## src/rtl/seq_gen_sync_tx.sv

```systemverilog
// ============================================================================
// Module   : seq_gen_sync_tx
// Brief    : Serial frame transmitter: SYNC_PAT preamble, MSB-first payload,
//            optional even parity (SEQ_GEN_PARITY_EN), then GAP_BITS idle zeros.
// Revision : 1.0 - initial release
// ============================================================================
`default_nettype none

module seq_gen_sync_tx #(
    parameter int                DATA_W   = 8,
    parameter int                SYNC_W   = 4,
    parameter logic [SYNC_W-1:0] SYNC_PAT = 4'b1011,
    parameter int                GAP_BITS = 1,
    parameter int                CNT_W    = 16
) (
    input  logic              clk,
    input  logic              reset,
    input  logic [DATA_W-1:0] in_data,
    input  logic              in_valid,
    output logic              in_ready,
    output logic              out_bit,
    output logic              out_valid,
    output logic              sync_start,
    output logic              busy,
    output logic [CNT_W-1:0]  frame_cnt
);

`ifdef SEQ_GEN_PARITY_EN
    localparam int PAR_W = 1;
`else
    localparam int PAR_W = 0;
`endif
    localparam int FRAME_W  = SYNC_W + DATA_W + PAR_W;
    localparam int MAX_LEN  = (SYNC_W > DATA_W) ? ((SYNC_W > GAP_BITS) ? SYNC_W : GAP_BITS)
                                                : ((DATA_W > GAP_BITS) ? DATA_W : GAP_BITS);
    localparam int CW       = (MAX_LEN < 2) ? 1 : $clog2(MAX_LEN);
    localparam logic [CW-1:0] C_SYNC_LAST = CW'(SYNC_W - 1);
    localparam logic [CW-1:0] C_DATA_LAST = CW'(DATA_W - 1);
    localparam logic [CW-1:0] C_GAP_LAST  = CW'((GAP_BITS > 0) ? GAP_BITS - 1 : 0);

    typedef enum logic [2:0] {
        IDLE = 3'd0,
        SYNC = 3'd1,
        DATA = 3'd2,
`ifdef SEQ_GEN_PARITY_EN
        PAR  = 3'd3,
`endif
        GAP  = 3'd4
    } state_t;

    state_t               r_state;
    state_t               w_state_nxt;
    logic [CW-1:0]        r_cnt;
    logic [CW-1:0]        w_cnt_nxt;
    logic [FRAME_W-1:0]   r_shreg;
    logic                 r_out_valid;
    logic                 r_sync_start;
    logic                 r_busy;
    logic [CNT_W-1:0]     r_frame_cnt;
    logic                 w_accept;
    logic                 w_last_bit;
    logic [FRAME_W-1:0]   w_frame;

    assign in_ready   = (r_state == IDLE);
    assign w_accept   = in_valid && in_ready;
    // The shift register doubles as the captured word; its MSB is the line.
`ifdef SEQ_GEN_PARITY_EN
    assign w_frame    = {SYNC_PAT, in_data, ^in_data};
    assign w_last_bit = (r_state == PAR);
`else
    assign w_frame    = {SYNC_PAT, in_data};
    assign w_last_bit = (r_state == DATA) && (r_cnt == C_DATA_LAST);
`endif

    assign out_bit    = r_shreg[FRAME_W-1];
    assign out_valid  = r_out_valid;
    assign sync_start = r_sync_start;
    assign busy       = r_busy;
    assign frame_cnt  = r_frame_cnt;

    always_comb begin
        w_state_nxt = r_state;
        w_cnt_nxt   = r_cnt;
        case (r_state)
            IDLE: begin
                if (w_accept) begin
                    w_state_nxt = SYNC;
                    w_cnt_nxt   = '0;
                end
            end
            SYNC: begin
                if (r_cnt == C_SYNC_LAST) begin
                    w_state_nxt = DATA;
                    w_cnt_nxt   = '0;
                end else begin
                    w_cnt_nxt   = r_cnt + 1'b1;
                end
            end
            DATA: begin
                if (r_cnt == C_DATA_LAST) begin
`ifdef SEQ_GEN_PARITY_EN
                    w_state_nxt = PAR;
`else
                    w_state_nxt = (GAP_BITS > 0) ? GAP : IDLE;
`endif
                    w_cnt_nxt   = '0;
                end else begin
                    w_cnt_nxt   = r_cnt + 1'b1;
                end
            end
`ifdef SEQ_GEN_PARITY_EN
            PAR: begin
                w_state_nxt = (GAP_BITS > 0) ? GAP : IDLE;
                w_cnt_nxt   = '0;
            end
`endif
            GAP: begin
                if (r_cnt == C_GAP_LAST) begin
                    w_state_nxt = IDLE;
                    w_cnt_nxt   = '0;
                end else begin
                    w_cnt_nxt   = r_cnt + 1'b1;
                end
            end
            default: begin
                w_state_nxt = IDLE;
                w_cnt_nxt   = '0;
            end
        endcase
    end

    always_ff @(posedge clk or negedge reset) begin
        if (!reset) begin
            r_state      <= IDLE;
            r_cnt        <= '0;
            r_shreg      <= '0;
            r_out_valid  <= 1'b0;
            r_sync_start <= 1'b0;
            r_busy       <= 1'b0;
            r_frame_cnt  <= '0;
        end else begin
            r_state      <= w_state_nxt;
            r_cnt        <= w_cnt_nxt;
            r_shreg      <= w_accept ? w_frame : {r_shreg[FRAME_W-2:0], 1'b0};
            r_out_valid  <= (w_state_nxt == SYNC) || (w_state_nxt == DATA)
`ifdef SEQ_GEN_PARITY_EN
                            || (w_state_nxt == PAR)
`endif
                            ;
            r_sync_start <= w_accept;
            r_busy       <= (w_state_nxt != IDLE);
            if (w_last_bit) begin
                r_frame_cnt <= r_frame_cnt + 1'b1;
            end
        end
    end

endmodule

`default_nettype wire

```

## config.mk

```make
export PLATFORM = ihp-sg13g2
export DESIGN_NAME = seq_gen_sync_tx
export DESIGN_NICKNAME = d
export VERILOG_FILES = /design/src/rtl/seq_gen_sync_tx.sv
export SDC_FILE = /design/constraint.sdc
export NUM_CORES = 1
export LEC_CHECK = 0
export ABC_AREA = 1
export ABC_CLOCK_PERIOD_IN_PS = 3500
export BUFFER_PORTS_ARGS = -buffer_cell sg13g2_buf_4
export CAP_MARGIN = 40
export CORE_MARGIN = 17
export CORE_UTILIZATION = 50
export CTS_CLUSTER_DIAMETER = 50
export CTS_CLUSTER_SIZE = 4
export DETAILED_ROUTE_END_ITERATION = 8
export PLACE_DENSITY = 0.81
export SLEW_MARGIN = 15
export SYNTH_ARGS = -nofsm -noshare
export SYNTH_HDL_FRONTEND = slang
export SYNTH_SLANG_ARGS = --single-unit
```

## constraint.sdc

```tcl
create_clock -name clk -period 3.5 [get_ports clk]
set_input_delay 0.175 -clock clk [delete_from_list [all_inputs] [get_ports clk]]
set_output_delay 0.175 -clock clk [all_outputs]
set_load 0.05 [all_outputs]
```

==> flow_results.xml, run 1 <==
<?xml version="1.0" encoding="UTF-8"?>
<metrics>
  <group name="run_status">
    <metric name="outcome" unit="">complete, no violations</metric>
  </group>
  <group name="placed_design">
    <metric name="dp_hpwl" unit="um">3420</metric>
    <metric name="post_placement_worst_setup_slack" unit="ps">2200</metric>
    <metric name="routabilityCongestion" unit="">0.494</metric>
    <metric name="dp.cells" unit="">176</metric>
    <metric name="io_buffers" unit="">31</metric>
  </group>
  <group name="die">
    <metric name="dieArea" unit="um^2">11900</metric>
    <metric name="start_util" unit="%">52.7</metric>
    <metric name="io_pins" unit="">32</metric>
    <metric name="placement_rows" unit="">19</metric>
    <metric name="die_w" unit="um">109</metric>
    <metric name="die_height" unit="um">109</metric>
    <metric name="placeableCoreArea" unit="um^2">5380</metric>
    <metric name="taps" unit="">0</metric>
  </group>
  <group name="timing">
    <metric name="timing.final.ws_setup" unit="ps">2170</metric>
    <metric name="layout_worst_path_cycle_share" unit="%">37.9</metric>
    <metric name="max_clock_freq" unit="MHz">755</metric>
    <metric name="timing.final.setup_violations" unit="">0</metric>
    <metric name="report.final.slew_viol_count" unit="">0</metric>
    <metric name="worst_pin_slew" unit="ps">230</metric>
    <metric name="pins_over_their_fanout_limit" unit="">0</metric>
    <metric name="rsz0062_at_grt" unit="">no</metric>
    <metric name="period_minus_slack" unit="ps">1330</metric>
    <metric name="final.setup_skew" unit="ps">5.57</metric>
    <metric name="setup_total_negative_slack" unit="ps">0</metric>
    <metric name="max-slew-margin-rel" unit="%">90.8</metric>
    <metric name="hold_viol_final" unit="">0</metric>
  </group>
  <group name="clock_tree">
    <metric name="clock_latency" unit="ps">220</metric>
    <metric name="postCtsHoldBufs" unit="">0</metric>
    <metric name="cts.htree.levels" unit="">3</metric>
    <metric name="cts.clk_slew.worst_paths" unit="ps">40</metric>
    <metric name="clock-root-buffer" unit="">buf_4</metric>
    <metric name="cts_tree" unit="">done</metric>
    <metric name="cts-buffers-inserted" unit="">9</metric>
    <metric name="cts_setup_buffers" unit="">0</metric>
    <metric name="cells_resized_by_post_cts_repair" unit="">0</metric>
    <metric name="largest_buffer_count_on_any_clock_path" unit="">2</metric>
    <metric name="clock-sinks" unit="">37</metric>
  </group>
  <group name="pwr">
    <metric name="cellPowerDensity" unit="nW/um^2">336</metric>
    <metric name="power.share.clock" unit="%">16.1</metric>
    <metric name="power_internal" unit="uW">913</metric>
    <metric name="power_switching" unit="uW">255</metric>
    <metric name="combinational_cell_fraction_of_total_power" unit="%">20.4</metric>
    <metric name="seq_power_share" unit="%">63.5</metric>
    <metric name="power.share.switching" unit="%">21.8</metric>
    <metric name="max-vdd-ir-drop" unit="mV">2.69</metric>
    <metric name="total_leakage_power" unit="uW">0.143</metric>
  </group>
  <group name="logic_synthesis">
    <metric name="dominantRegCellSynth" unit="">dfrbpq_1</metric>
    <metric name="net_count_after_synthesis" unit="">150</metric>
    <metric name="synth_top_area_share" unit="%">63.9</metric>
    <metric name="ys_types" unit="">24</metric>
    <metric name="synth_warnings" unit="">1</metric>
    <metric name="ys_seq_elements" unit="">37</metric>
    <metric name="number_of_instances_in_the_synthesized_netlist" unit="">139</metric>
    <metric name="netlist_area" unit="um^2">2840</metric>
    <metric name="synthTopCellsByArea" unit="">dfrbpq_1 (64%), xnor2_1 (5.6%), mux2_1 (4.5%), inv_1 (3.1%), nand2_1 (3.1%)</metric>
    <metric name="synthesis.area_per_instance" unit="um^2">20.4</metric>
    <metric name="synth-seq-area-share" unit="%">63.9</metric>
    <metric name="synth_top_area_cell" unit="">dfrbpq_1</metric>
  </group>
  <group name="grt">
    <metric name="global_route_wire_length_before_repair" unit="um">7250</metric>
    <metric name="grt_use_total" unit="%">5.48</metric>
    <metric name="largest_net_degree_at_the_start_of_global_routing" unit="">9</metric>
    <metric name="vias_in_the_first_global_route" unit="">1199</metric>
    <metric name="number_of_antenna_violations_at_the_first_check_in_global_routing" unit="">0</metric>
    <metric name="gr-total-overflow" unit="">0</metric>
  </group>
  <group name="final_layout">
    <metric name="final_net_count" unit="">198</metric>
    <metric name="stdcell_count" unit="">188</metric>
    <metric name="fillerInstances" unit="">253</metric>
    <metric name="layout.cells.most_common_list" unit="">buf_4 (40), dfrbpq_1 (37), inv_1 (19)</metric>
    <metric name="diodes" unit="">0</metric>
    <metric name="multi_input_area" unit="um^2">911</metric>
    <metric name="seq_area" unit="um^2">1810</metric>
    <metric name="area_delta_synth_final" unit="%">22.6</metric>
    <metric name="layout.cells.most_common" unit="">buf_4</metric>
    <metric name="layout-drive-gt1-share" unit="%">28.2</metric>
  </group>
  <group name="drt">
    <metric name="detailroute.wirelength.metal4" unit="um">69</metric>
    <metric name="drt_drc_violations_left" unit="">0</metric>
    <metric name="detail_route_metal3_wl" unit="um">1870</metric>
    <metric name="routedWlPerCell" unit="um">22.6</metric>
    <metric name="detail_route.vias_per_cell" unit="">5.70</metric>
    <metric name="detail_route.iter0.violations" unit="">41</metric>
    <metric name="antenna_violating_nets_post_route" unit="">0</metric>
    <metric name="wl_metal2" unit="um">2310</metric>
    <metric name="num_vias" unit="">1072</metric>
    <metric name="route.final.wire_length" unit="um">4250</metric>
    <metric name="drtPass1Iterations" unit="">4</metric>
  </group>
  <group name="worst_setup_path">
    <metric name="criticalPathCategory" unit="">flip-flop to flip-flop</metric>
    <metric name="crit_path_required_time" unit="ps">3590</metric>
    <metric name="worstPathMaxFanout" unit="">8</metric>
    <metric name="worst_setup_path_start_kind" unit="">flip-flop</metric>
    <metric name="element_type_at_the_critical_path_end" unit="">flip-flop</metric>
    <metric name="cp_data_arrival_time" unit="ps">1420</metric>
  </group>
  <group name="min_path">
    <metric name="timing.hold.worst.class" unit="">input port to flip-flop</metric>
  </group>
  <group name="job">
    <metric name="drv_cap" unit="">0</metric>
  </group>
</metrics>
## metrics by stage
stage | total power [uW] | instance area, um^2 | util [%] | hold WS (ps)
2_1_floorplan | 906 | 2840 | - | 246
3_3_place_gp | 975 | 3330 | 61.9 | 254
3_5_place_dp | 987 | 3330 | 61.9 | 260
4_1_cts | 1170 | 3480 | 64.6 | 109
5_1_grt | 1220 | 3480 | 64.6 | 104
6_report | 1170 | 3480 | 64.6 | 112
## Yosys cell counts, types with 3 or more instances
master and number:
o21ai_1 3, nand2_1 12, nand3_1 6, nor3_1 4, nand2_2 4, nor2_1 7
inv_1 16, nor2b_1 5, dfrbpq_1 37, nand2b_1 7, mux2_1 7, nor3_2 3
a21oi_1 4, xnor2_1 11
## logic make-up after synthesis
family                    share of synthesized area, %
and+or+nand+nor                                   17.9
DFF                                               63.9
buffers and inverters                             3.97
xor gates and xnor gates                          6.65
AOI/OAI and AO/OA                                 3.07
muxes                                             4.48
## worst max-delay path: stages (launching register included)
cell and delay [ps]:
dfrbpq_1 210, nand2_1 110, nor2_2 120, nand2_2 150, inv_4 80, nand2_2 80, nor2b_2 80, nand3_1 150
nor2_1 110, xnor2_1 100
## final timing paths
path	startpoint	to	slack (ps)	cells after the start
setup reg to reg	r_cnt[0]	frame_cnt[8]	2170	9
hold reg to reg	r_shreg[9]	r_shreg[10]	270	1
min in group asynchronous	reset	frame_cnt[8]	140	1
setup / recovery	r_cnt[0]	frame_cnt[8]	2170	9
hold / removal	in_data[0]	r_shreg[0]	110	2
max in group asynchronous	reset	sync_start	2800	4
## flip-flops by register name (all words and copies together) (netlist names)
name and count:
frame_cnt 16, r_shreg 12, r_cnt 3, r_state 3
busy 1, out_valid 1, sync_start 1
## power groups by stage
| stage | registers [uW] | clock network, uW | logic, uW |
|---|---|---|---|
| 2_1_floorplan | 780 | 0 | 126 |
| 6_report | 742 | 188 | 239 |
| 3_5_place_dp | 749 | 0 | 238 |
| 4_1_cts | 742 | 191 | 241 |
| 5_1_grt | 749 | 209 | 264 |
| 3_3_place_gp | 745 | 0 | 230 |
## metal layers
metal	GRT usage [%]	vias up	part of all wire, %
Metal1	-	575	-
Metal2	14.2	479	54
Metal3	8.50	18	44
Metal4	0	0	1.6
Metal5	0	-	0
## final cells by class
type / instances / share of cell area [%]
clock buffer: 9 / 3.76
clock inverter: 3 / 0.470
inverter: 18 / 3.03
multi-input combinational: 83 / 26.2
sequential: 37 / 52.1
timing repair buffer: 38 / 14.4
Power figures use the tool's default switching activity.
==> run 2, diff against run 1 <==
--- a/config.mk
+++ b/config.mk
@@ -5,8 +5,8 @@
 export SDC_FILE = /design/constraint.sdc
 export NUM_CORES = 1
 export LEC_CHECK = 0
-export ABC_AREA = 1
-export ABC_CLOCK_PERIOD_IN_PS = 3500
+export ABC_AREA = 0
+export ABC_CLOCK_PERIOD_IN_PS = 1300
 export BUFFER_PORTS_ARGS = -buffer_cell sg13g2_buf_4
 export CAP_MARGIN = 40
 export CORE_MARGIN = 17
==> constraint.sdc (replaced) <==
create_clock -name clk -period 1.3 [get_ports clk]
set_input_delay 0.065 -clock clk [delete_from_list [all_inputs] [get_ports clk]]
set_output_delay 0.065 -clock clk [all_outputs]
set_load 0.05 [all_outputs]
==> flow_results.xml, run 2 <==
<?xml version="1.0" encoding="UTF-8"?>
<metrics>
  <group name="pwr">
    <metric name="total_leakage_power" unit="uW">0.143</metric>
    <metric name="power.share.clock" unit="%">16.0</metric>
    <metric name="power_switching" unit="uW">688</metric>
    <metric name="power_internal" unit="uW">2460</metric>
    <metric name="seq_power_share" unit="%">63.7</metric>
    <metric name="cellPowerDensity" unit="nW/um^2">878</metric>
    <metric name="max-vdd-ir-drop" unit="mV">10.2</metric>
    <metric name="combinational_cell_fraction_of_total_power" unit="%">20.3</metric>
    <metric name="power.share.switching" unit="%">21.8</metric>
  </group>
  <group name="final_layout">
    <metric name="diodes" unit="">0</metric>
    <metric name="seq_area" unit="um^2">1810</metric>
    <metric name="fillerInstances" unit="">259</metric>
    <metric name="layout.cells.most_common" unit="">buf_4</metric>
    <metric name="multi_input_area" unit="um^2">1050</metric>
    <metric name="final_net_count" unit="">199</metric>
    <metric name="layout-drive-gt1-share" unit="%">24.3</metric>
    <metric name="area_delta_synth_final" unit="%">21.6</metric>
    <metric name="largest_reg_flops" unit="">16</metric>
    <metric name="layout.cells.most_common_list" unit="">buf_4 (40), dfrbpq_1 (37), xnor2_1 (15)</metric>
  </group>
  <group name="timing">
    <metric name="setup_total_negative_slack" unit="ps">0</metric>
    <metric name="max-slew-margin-rel" unit="%">89.3</metric>
    <metric name="worst_pin_slew" unit="ps">269</metric>
    <metric name="timing.final.setup_violations" unit="">0</metric>
    <metric name="hold_viol_final" unit="">0</metric>
    <metric name="layout_worst_path_cycle_share" unit="%">92.2</metric>
    <metric name="max_clock_freq" unit="MHz">834</metric>
    <metric name="report.final.slew_viol_count" unit="">0</metric>
    <metric name="hold_slack" unit="ps">42.0</metric>
    <metric name="period_minus_slack" unit="ps">1200</metric>
    <metric name="rsz0062_at_grt" unit="">no</metric>
    <metric name="final.setup_skew" unit="ps">5.20</metric>
    <metric name="pins_over_their_fanout_limit" unit="">0</metric>
  </group>
  <group name="run_status">
    <metric name="outcome" unit="">complete, no violations</metric>
  </group>
  <group name="drt">
    <metric name="num_vias" unit="">1110</metric>
    <metric name="detail_route.iter0.violations" unit="">65</metric>
    <metric name="detail_route.vias_per_cell" unit="">5.87</metric>
    <metric name="route.final.wire_length" unit="um">4610</metric>
    <metric name="routedWlPerCell" unit="um">24.4</metric>
    <metric name="drt_drc_violations_left" unit="">0</metric>
    <metric name="antenna_violating_nets_post_route" unit="">0</metric>
    <metric name="drtPass1Iterations" unit="">4</metric>
  </group>
  <group name="clock_tree">
    <metric name="postCtsHoldBufs" unit="">1</metric>
    <metric name="clock-sinks" unit="">37</metric>
    <metric name="clock_latency" unit="ps">220</metric>
    <metric name="clock-root-buffer" unit="">buf_4</metric>
    <metric name="cts.clk_slew.worst_paths" unit="ps">40</metric>
    <metric name="cells_resized_by_post_cts_repair" unit="">0</metric>
    <metric name="cts-buffers-inserted" unit="">9</metric>
    <metric name="cts.htree.levels" unit="">3</metric>
    <metric name="cts_tree" unit="">done</metric>
    <metric name="largest_buffer_count_on_any_clock_path" unit="">2</metric>
    <metric name="cts_setup_buffers" unit="">0</metric>
  </group>
  <group name="worst_setup_path">
    <metric name="worst_setup_path_start_kind" unit="">flip-flop</metric>
    <metric name="cp_data_arrival_time" unit="ps">1290</metric>
    <metric name="element_type_at_the_critical_path_end" unit="">flip-flop</metric>
    <metric name="r2r_setup_slack" unit="ps">100</metric>
    <metric name="rr_worst_depth" unit="">5</metric>
    <metric name="crit_start" unit="">r_cnt[1]</metric>
    <metric name="cell_by_cell_listing_of_the_critical_path" unit="">nand2_2, nor4_2, buf_1, nand4_1, xnor2_1</metric>
    <metric name="crit_path_required_time" unit="ps">1390</metric>
    <metric name="worstReg2RegEnd" unit="">frame_cnt[5]</metric>
    <metric name="critical_path_s_slowest_cell" unit="">dfrbpq_1</metric>
    <metric name="criticalPathCategory" unit="">flip-flop to flip-flop</metric>
    <metric name="timing.critical_path.slowest_cell_delay" unit="ps">250</metric>
    <metric name="critPathCapture" unit="">frame_cnt[5]</metric>
    <metric name="timing.rr.start" unit="">r_cnt[1]</metric>
    <metric name="worstPathMaxFanout" unit="">7</metric>
  </group>
  <group name="die">
    <metric name="start_util" unit="%">53.8</metric>
    <metric name="taps" unit="">0</metric>
    <metric name="die_height" unit="um">111</metric>
    <metric name="dieArea" unit="um^2">12300</metric>
    <metric name="placement_rows" unit="">19</metric>
    <metric name="io_pins" unit="">32</metric>
    <metric name="die_w" unit="um">111</metric>
    <metric name="placeableCoreArea" unit="um^2">5480</metric>
  </group>
  <group name="logic_synthesis">
    <metric name="net_count_after_synthesis" unit="">147</metric>
    <metric name="ys_seq_elements" unit="">37</metric>
    <metric name="synth_top_cells_by_count" unit="">dfrbpq_1 (37), xnor2_1 (15), nand3_1 (9)</metric>
    <metric name="synth_top_area_cell" unit="">dfrbpq_1</metric>
    <metric name="dominantRegCellSynth" unit="">dfrbpq_1</metric>
    <metric name="synth_warnings" unit="">1</metric>
    <metric name="synth_top_area_share" unit="%">61.4</metric>
    <metric name="post-synth-top-count-cell" unit="">dfrbpq_1</metric>
    <metric name="synth-seq-area-share" unit="%">61.4</metric>
    <metric name="synthTopCellsByArea" unit="">dfrbpq_1 (61%), xnor2_1 (7.4%), mux2_1 (4.3%), nand3_1 (2.8%), nand2b_1 (2.5%)</metric>
    <metric name="netlist_area" unit="um^2">2950</metric>
    <metric name="ys_types" unit="">30</metric>
    <metric name="synthesis.area_per_instance" unit="um^2">21.7</metric>
    <metric name="number_of_instances_in_the_synthesized_netlist" unit="">136</metric>
  </group>
  <group name="grt">
    <metric name="number_of_antenna_violations_at_the_first_check_in_global_routing" unit="">0</metric>
    <metric name="grt_use_total" unit="%">5.68</metric>
    <metric name="global_route_wire_length_before_repair" unit="um">7380</metric>
    <metric name="largest_net_degree_at_the_start_of_global_routing" unit="">9</metric>
    <metric name="gr-total-overflow" unit="">0</metric>
    <metric name="vias_in_the_first_global_route" unit="">1149</metric>
  </group>
  <group name="job">
    <metric name="drv_cap" unit="">0</metric>
  </group>
  <group name="min_path">
    <metric name="timing.hold.worst.class" unit="">input port to flip-flop</metric>
  </group>
  <group name="placed_design">
    <metric name="routabilityCongestion" unit="">0.527</metric>
    <metric name="io_buffers" unit="">31</metric>
    <metric name="dp_hpwl" unit="um">3590</metric>
  </group>
</metrics>
-- run 2: power groups by stage --
| stage | Sequential [uW] | Clock (uW) | Combinational [uW] |
|---|---|---|---|
| 5_1_grt | 2020 | 566 | 692 |
| 6_report | 2010 | 504 | 641 |
| 2_1_floorplan | 2060 | 0 | 400 |
| 3_3_place_gp | 2010 | 0 | 621 |
| 4_1_cts | 2010 | 521 | 645 |
| 3_5_place_dp | 2020 | 0 | 641 |
-- run 2: per-layer routing --
| layer | GRT usage, % | wire (um) |
|---|---|---|
| Metal5 | 0 | 0 |
| Metal4 | 0 | 63 |
| Metal3 | 8.10 | 1860 |
| Metal2 | 15.6 | 2690 |
-- run 2: worst min-delay path by stage --
stage,slack (ps),depth (start not counted),end,start
5_1_grt,20,2,r_shreg[6],in_data[6]
3_5_place_dp,220,2,r_shreg[0],in_data[0]
4_1_cts,30,2,r_shreg[1],in_data[1]
2_1_floorplan,150,1,r_shreg[0],in_data[0]
6_report,40,2,r_shreg[6],in_data[6]
3_3_place_gp,220,2,r_shreg[0],in_data[0]
-- run 2: cells by family after synthesis --
logic type | share of synthesized area, %
and+or+nand+nor | 18.4
DFF | 61.4
xor gates and xnor gates | 8.86
AOI/OAI and AO/OA | 3.81
muxes | 4.31
buffers and inverters | 3.20
-- run 2: per-stage QoR --
stage	setup WS [ps]	utilization (%)	instance area, um^2	total power (uW)	instances
global placement	230	62.5	3430	2640	176
finish	101	65.5	3590	3150	189
detailed placement	147	62.5	3430	2670	176
CTS	125	65.5	3590	3170	189
floorplan	54.7	-	2960	2460	136
global route	42.0	65.5	3590	3280	189
-- run 2: final cells by class --
class                           instances  share of cell area, %
Multi-Input combinational cell         92                   29.3
Clock buffer                            9                   3.64
Sequential cell                        37                   50.5
Clock inverter                          3                  0.455
Inverter                                3                  0.506
Timing Repair Buffer                   45                   15.6
-- run 2: critical path: cells and delay by family (launching register included) --
kind	cells	cell delay [ps]
flops	1	250
simple gates	3	520
buf+inv	1	170
xor+xnor	1	130
==> run 3, diff against run 2 <==
--- a/config.mk
+++ b/config.mk
@@ -15,6 +15,7 @@
 export CTS_CLUSTER_SIZE = 4
 export DETAILED_ROUTE_END_ITERATION = 8
 export PLACE_DENSITY = 0.81
+export SETUP_SLACK_MARGIN = 0.3
 export SLEW_MARGIN = 15
 export SYNTH_ARGS = -nofsm -noshare
 export SYNTH_HDL_FRONTEND = slang
==> flow_results.xml, run 3 (synthesized netlist as in run 2, its figures left out) <==
<?xml version="1.0" encoding="UTF-8"?>
<metrics>
  <group name="min_path">
    <metric name="timing.hold.worst.class" unit="">input port to flip-flop</metric>
    <metric name="min_from" unit="">in_valid</metric>
  </group>
  <group name="worst_setup_path">
    <metric name="timing.critical_path.buf_inv" unit="">1</metric>
    <metric name="cell_by_cell_listing_of_the_critical_path" unit="">nand2b_2, nor4_2, buf_2, nand4_1, xnor2_1</metric>
    <metric name="crit_path_required_time" unit="ps">1400</metric>
    <metric name="critical_path_s_slowest_cell" unit="">dfrbpq_2</metric>
    <metric name="r2r_setup_slack" unit="ps">300</metric>
    <metric name="criticalPathCategory" unit="">flip-flop to flip-flop</metric>
    <metric name="worstPathMaxFanout" unit="">8</metric>
    <metric name="worst_setup_path_start_kind" unit="">flip-flop</metric>
    <metric name="crit_start" unit="">r_state[2]</metric>
    <metric name="timing.critical_path.slowest_cell_delay" unit="ps">190</metric>
    <metric name="element_type_at_the_critical_path_end" unit="">flip-flop</metric>
    <metric name="cp_data_arrival_time" unit="ps">1100</metric>
    <metric name="worst_path_dominant_cell_family" unit="">simple AND/OR/NAND/NOR gates</metric>
    <metric name="timing.rr.start" unit="">r_state[2]</metric>
  </group>
  <group name="clock_tree">
    <metric name="clock-sinks" unit="">37</metric>
    <metric name="cts_tree" unit="">done</metric>
    <metric name="clock-root-buffer" unit="">buf_4</metric>
    <metric name="largest_buffer_count_on_any_clock_path" unit="">2</metric>
    <metric name="cts.clk_slew.worst_paths" unit="ps">40</metric>
    <metric name="clock_latency" unit="ps">220</metric>
    <metric name="cts-buffers-inserted" unit="">9</metric>
    <metric name="cts.htree.levels" unit="">3</metric>
  </group>
  <group name="placed_design">
    <metric name="routabilityCongestion" unit="">0.492</metric>
    <metric name="dp.cells" unit="">176</metric>
    <metric name="dp_hpwl" unit="um">3680</metric>
    <metric name="io_buffers" unit="">31</metric>
  </group>
  <group name="timing">
    <metric name="pins_over_their_fanout_limit" unit="">0</metric>
    <metric name="timing.final.setup_violations" unit="">0</metric>
    <metric name="hold_viol_final" unit="">0</metric>
    <metric name="layout_worst_path_cycle_share" unit="%">76.9</metric>
    <metric name="report.final.slew_viol_count" unit="">0</metric>
    <metric name="rsz0062_at_grt" unit="">yes</metric>
    <metric name="hold_slack" unit="ps">28.2</metric>
    <metric name="final.setup_skew" unit="ps">6.98</metric>
    <metric name="period_minus_slack" unit="ps">1000</metric>
    <metric name="setup_total_negative_slack" unit="ps">0</metric>
    <metric name="worst_pin_slew" unit="ps">236</metric>
    <metric name="max-slew-margin-rel" unit="%">90.6</metric>
    <metric name="max_clock_freq" unit="MHz">1000</metric>
  </group>
  <group name="grt">
    <metric name="largest_net_degree_at_the_start_of_global_routing" unit="">9</metric>
    <metric name="grt_use_total" unit="%">6.21</metric>
    <metric name="grt_use_metal4" unit="%">0.156</metric>
    <metric name="global_route.usage.metal3" unit="%">8.60</metric>
    <metric name="gr-total-overflow" unit="">0</metric>
    <metric name="number_of_antenna_violations_at_the_first_check_in_global_routing" unit="">0</metric>
    <metric name="grt_busiest_layer" unit="">Metal2</metric>
    <metric name="global_route_wire_length_before_repair" unit="um">8130</metric>
    <metric name="metal2_usage" unit="%">17.2</metric>
    <metric name="vias_in_the_first_global_route" unit="">1244</metric>
  </group>
  <group name="die">
    <metric name="dieArea" unit="um^2">12300</metric>
    <metric name="taps" unit="">0</metric>
    <metric name="placeableCoreArea" unit="um^2">5480</metric>
    <metric name="placement_rows" unit="">19</metric>
    <metric name="die_height" unit="um">111</metric>
    <metric name="io_pins" unit="">32</metric>
    <metric name="start_util" unit="%">53.8</metric>
    <metric name="die_w" unit="um">111</metric>
  </group>
  <group name="drt">
    <metric name="routedWlPerCell" unit="um">24.1</metric>
    <metric name="route.final.wire_length" unit="um">5040</metric>
    <metric name="num_vias" unit="">1198</metric>
    <metric name="drt_drc_violations_left" unit="">0</metric>
    <metric name="antenna_violating_nets_post_route" unit="">0</metric>
    <metric name="detail_route.vias_per_cell" unit="">5.73</metric>
    <metric name="drtPass1Iterations" unit="">4</metric>
    <metric name="detail_route.iter0.violations" unit="">99</metric>
  </group>
  <group name="final_layout">
    <metric name="area_delta_synth_final" unit="%">29.3</metric>
    <metric name="layout-drive-gt1-share" unit="%">36.4</metric>
    <metric name="final_net_count" unit="">215</metric>
    <metric name="largest_reg_flops" unit="">16</metric>
    <metric name="stdcell_count" unit="">209</metric>
    <metric name="diodes" unit="">0</metric>
    <metric name="layout.cells.most_common" unit="">buf_4</metric>
    <metric name="layout.cells.most_common_list" unit="">buf_4 (41), buf_1 (27), dfrbpq_1 (21)</metric>
    <metric name="final_core_util" unit="%">69.6</metric>
  </group>
  <group name="pwr">
    <metric name="finalPower" unit="uW">3300</metric>
    <metric name="cellPowerDensity" unit="nW/um^2">866</metric>
    <metric name="max-vdd-ir-drop" unit="mV">11.6</metric>
    <metric name="total_leakage_power" unit="uW">0.134</metric>
  </group>
  <group name="run_status">
    <metric name="outcome" unit="">complete, no violations</metric>
  </group>
  <group name="job">
    <metric name="drv_cap" unit="">0</metric>
  </group>
</metrics>
==> run 3: cell types whose count changed in the layout (fill, tap and decap cells not counted), moves of 2 or more <==
cell and delta:
dfrbpq_1 -16, dfrbpq_2 +16, buf_1 +14, buf_2 +5, nand2_1 -2, nand2_2 +2, nor3_1 -2, nor3_2 +2
==> run 3: repair_timing <==
action / CTS / global route
setup endpoints to repair: 23 / 24
pin swaps: 5 / 7
setup buffers: 11 / 5
gates resized for setup: 7 / 10
endpoints found under the hold margin: 1 / 0
hold buffers: 1 / 0
==> run 3: final cells by class <==
cell class                      count  area (um^2)
Timing Repair Buffer               61          693
Fill cell                         241         1670
Sequential cell                    37         1840
Multi-Input combinational cell     92         1080
Clock buffer                       13          160
Inverter                            3         21.8
Clock inverter                      3         16.3
==> run 3: worst register-to-register path, stage by stage, from the launching register on <==
cell      delay, ps
dfrbpq_2        190
nand2b_2        120
nor4_2          170
buf_2           160
nand4_1         120
xnor2_1         120
==> run 3: per-stage QoR <==
| stage | worst slack (ps) | cell area, um^2 |
|---|---|---|
| global placement | 201 | 3450 |
| detailed placement | 147 | 3450 |
| CTS | 299 | 3750 |
| floorplan | 178 | 3000 |
| finish | 300 | 3820 |
| global route | 250 | 3820 |
==> run 3: layer usage <==
metal,share of wire [%],wire (um),up-vias
Metal5,0,0,-
Metal4,3.3,164,0
Metal3,40,2030,23
Metal2,56,2850,538
Metal1,-,-,637
==> run 3: power by group <==
| part | total [uW] | internal [uW] | switching [uW] |
|---|---|---|---|
| Combinational | 727 | 353 | 373 |
| Clock | 553 | 295 | 258 |
| Sequential | 2020 | 1920 | 107 |
==> run 3: worst paths after layout <==
check,cells past startpoint,end
max,5,frame_cnt[5]
min reg2reg,1,r_shreg[8]
min,3,sync_start
max reg2reg,5,frame_cnt[5]
max in group asynchronous,2,out_valid
min in group asynchronous,1,frame_cnt[2]
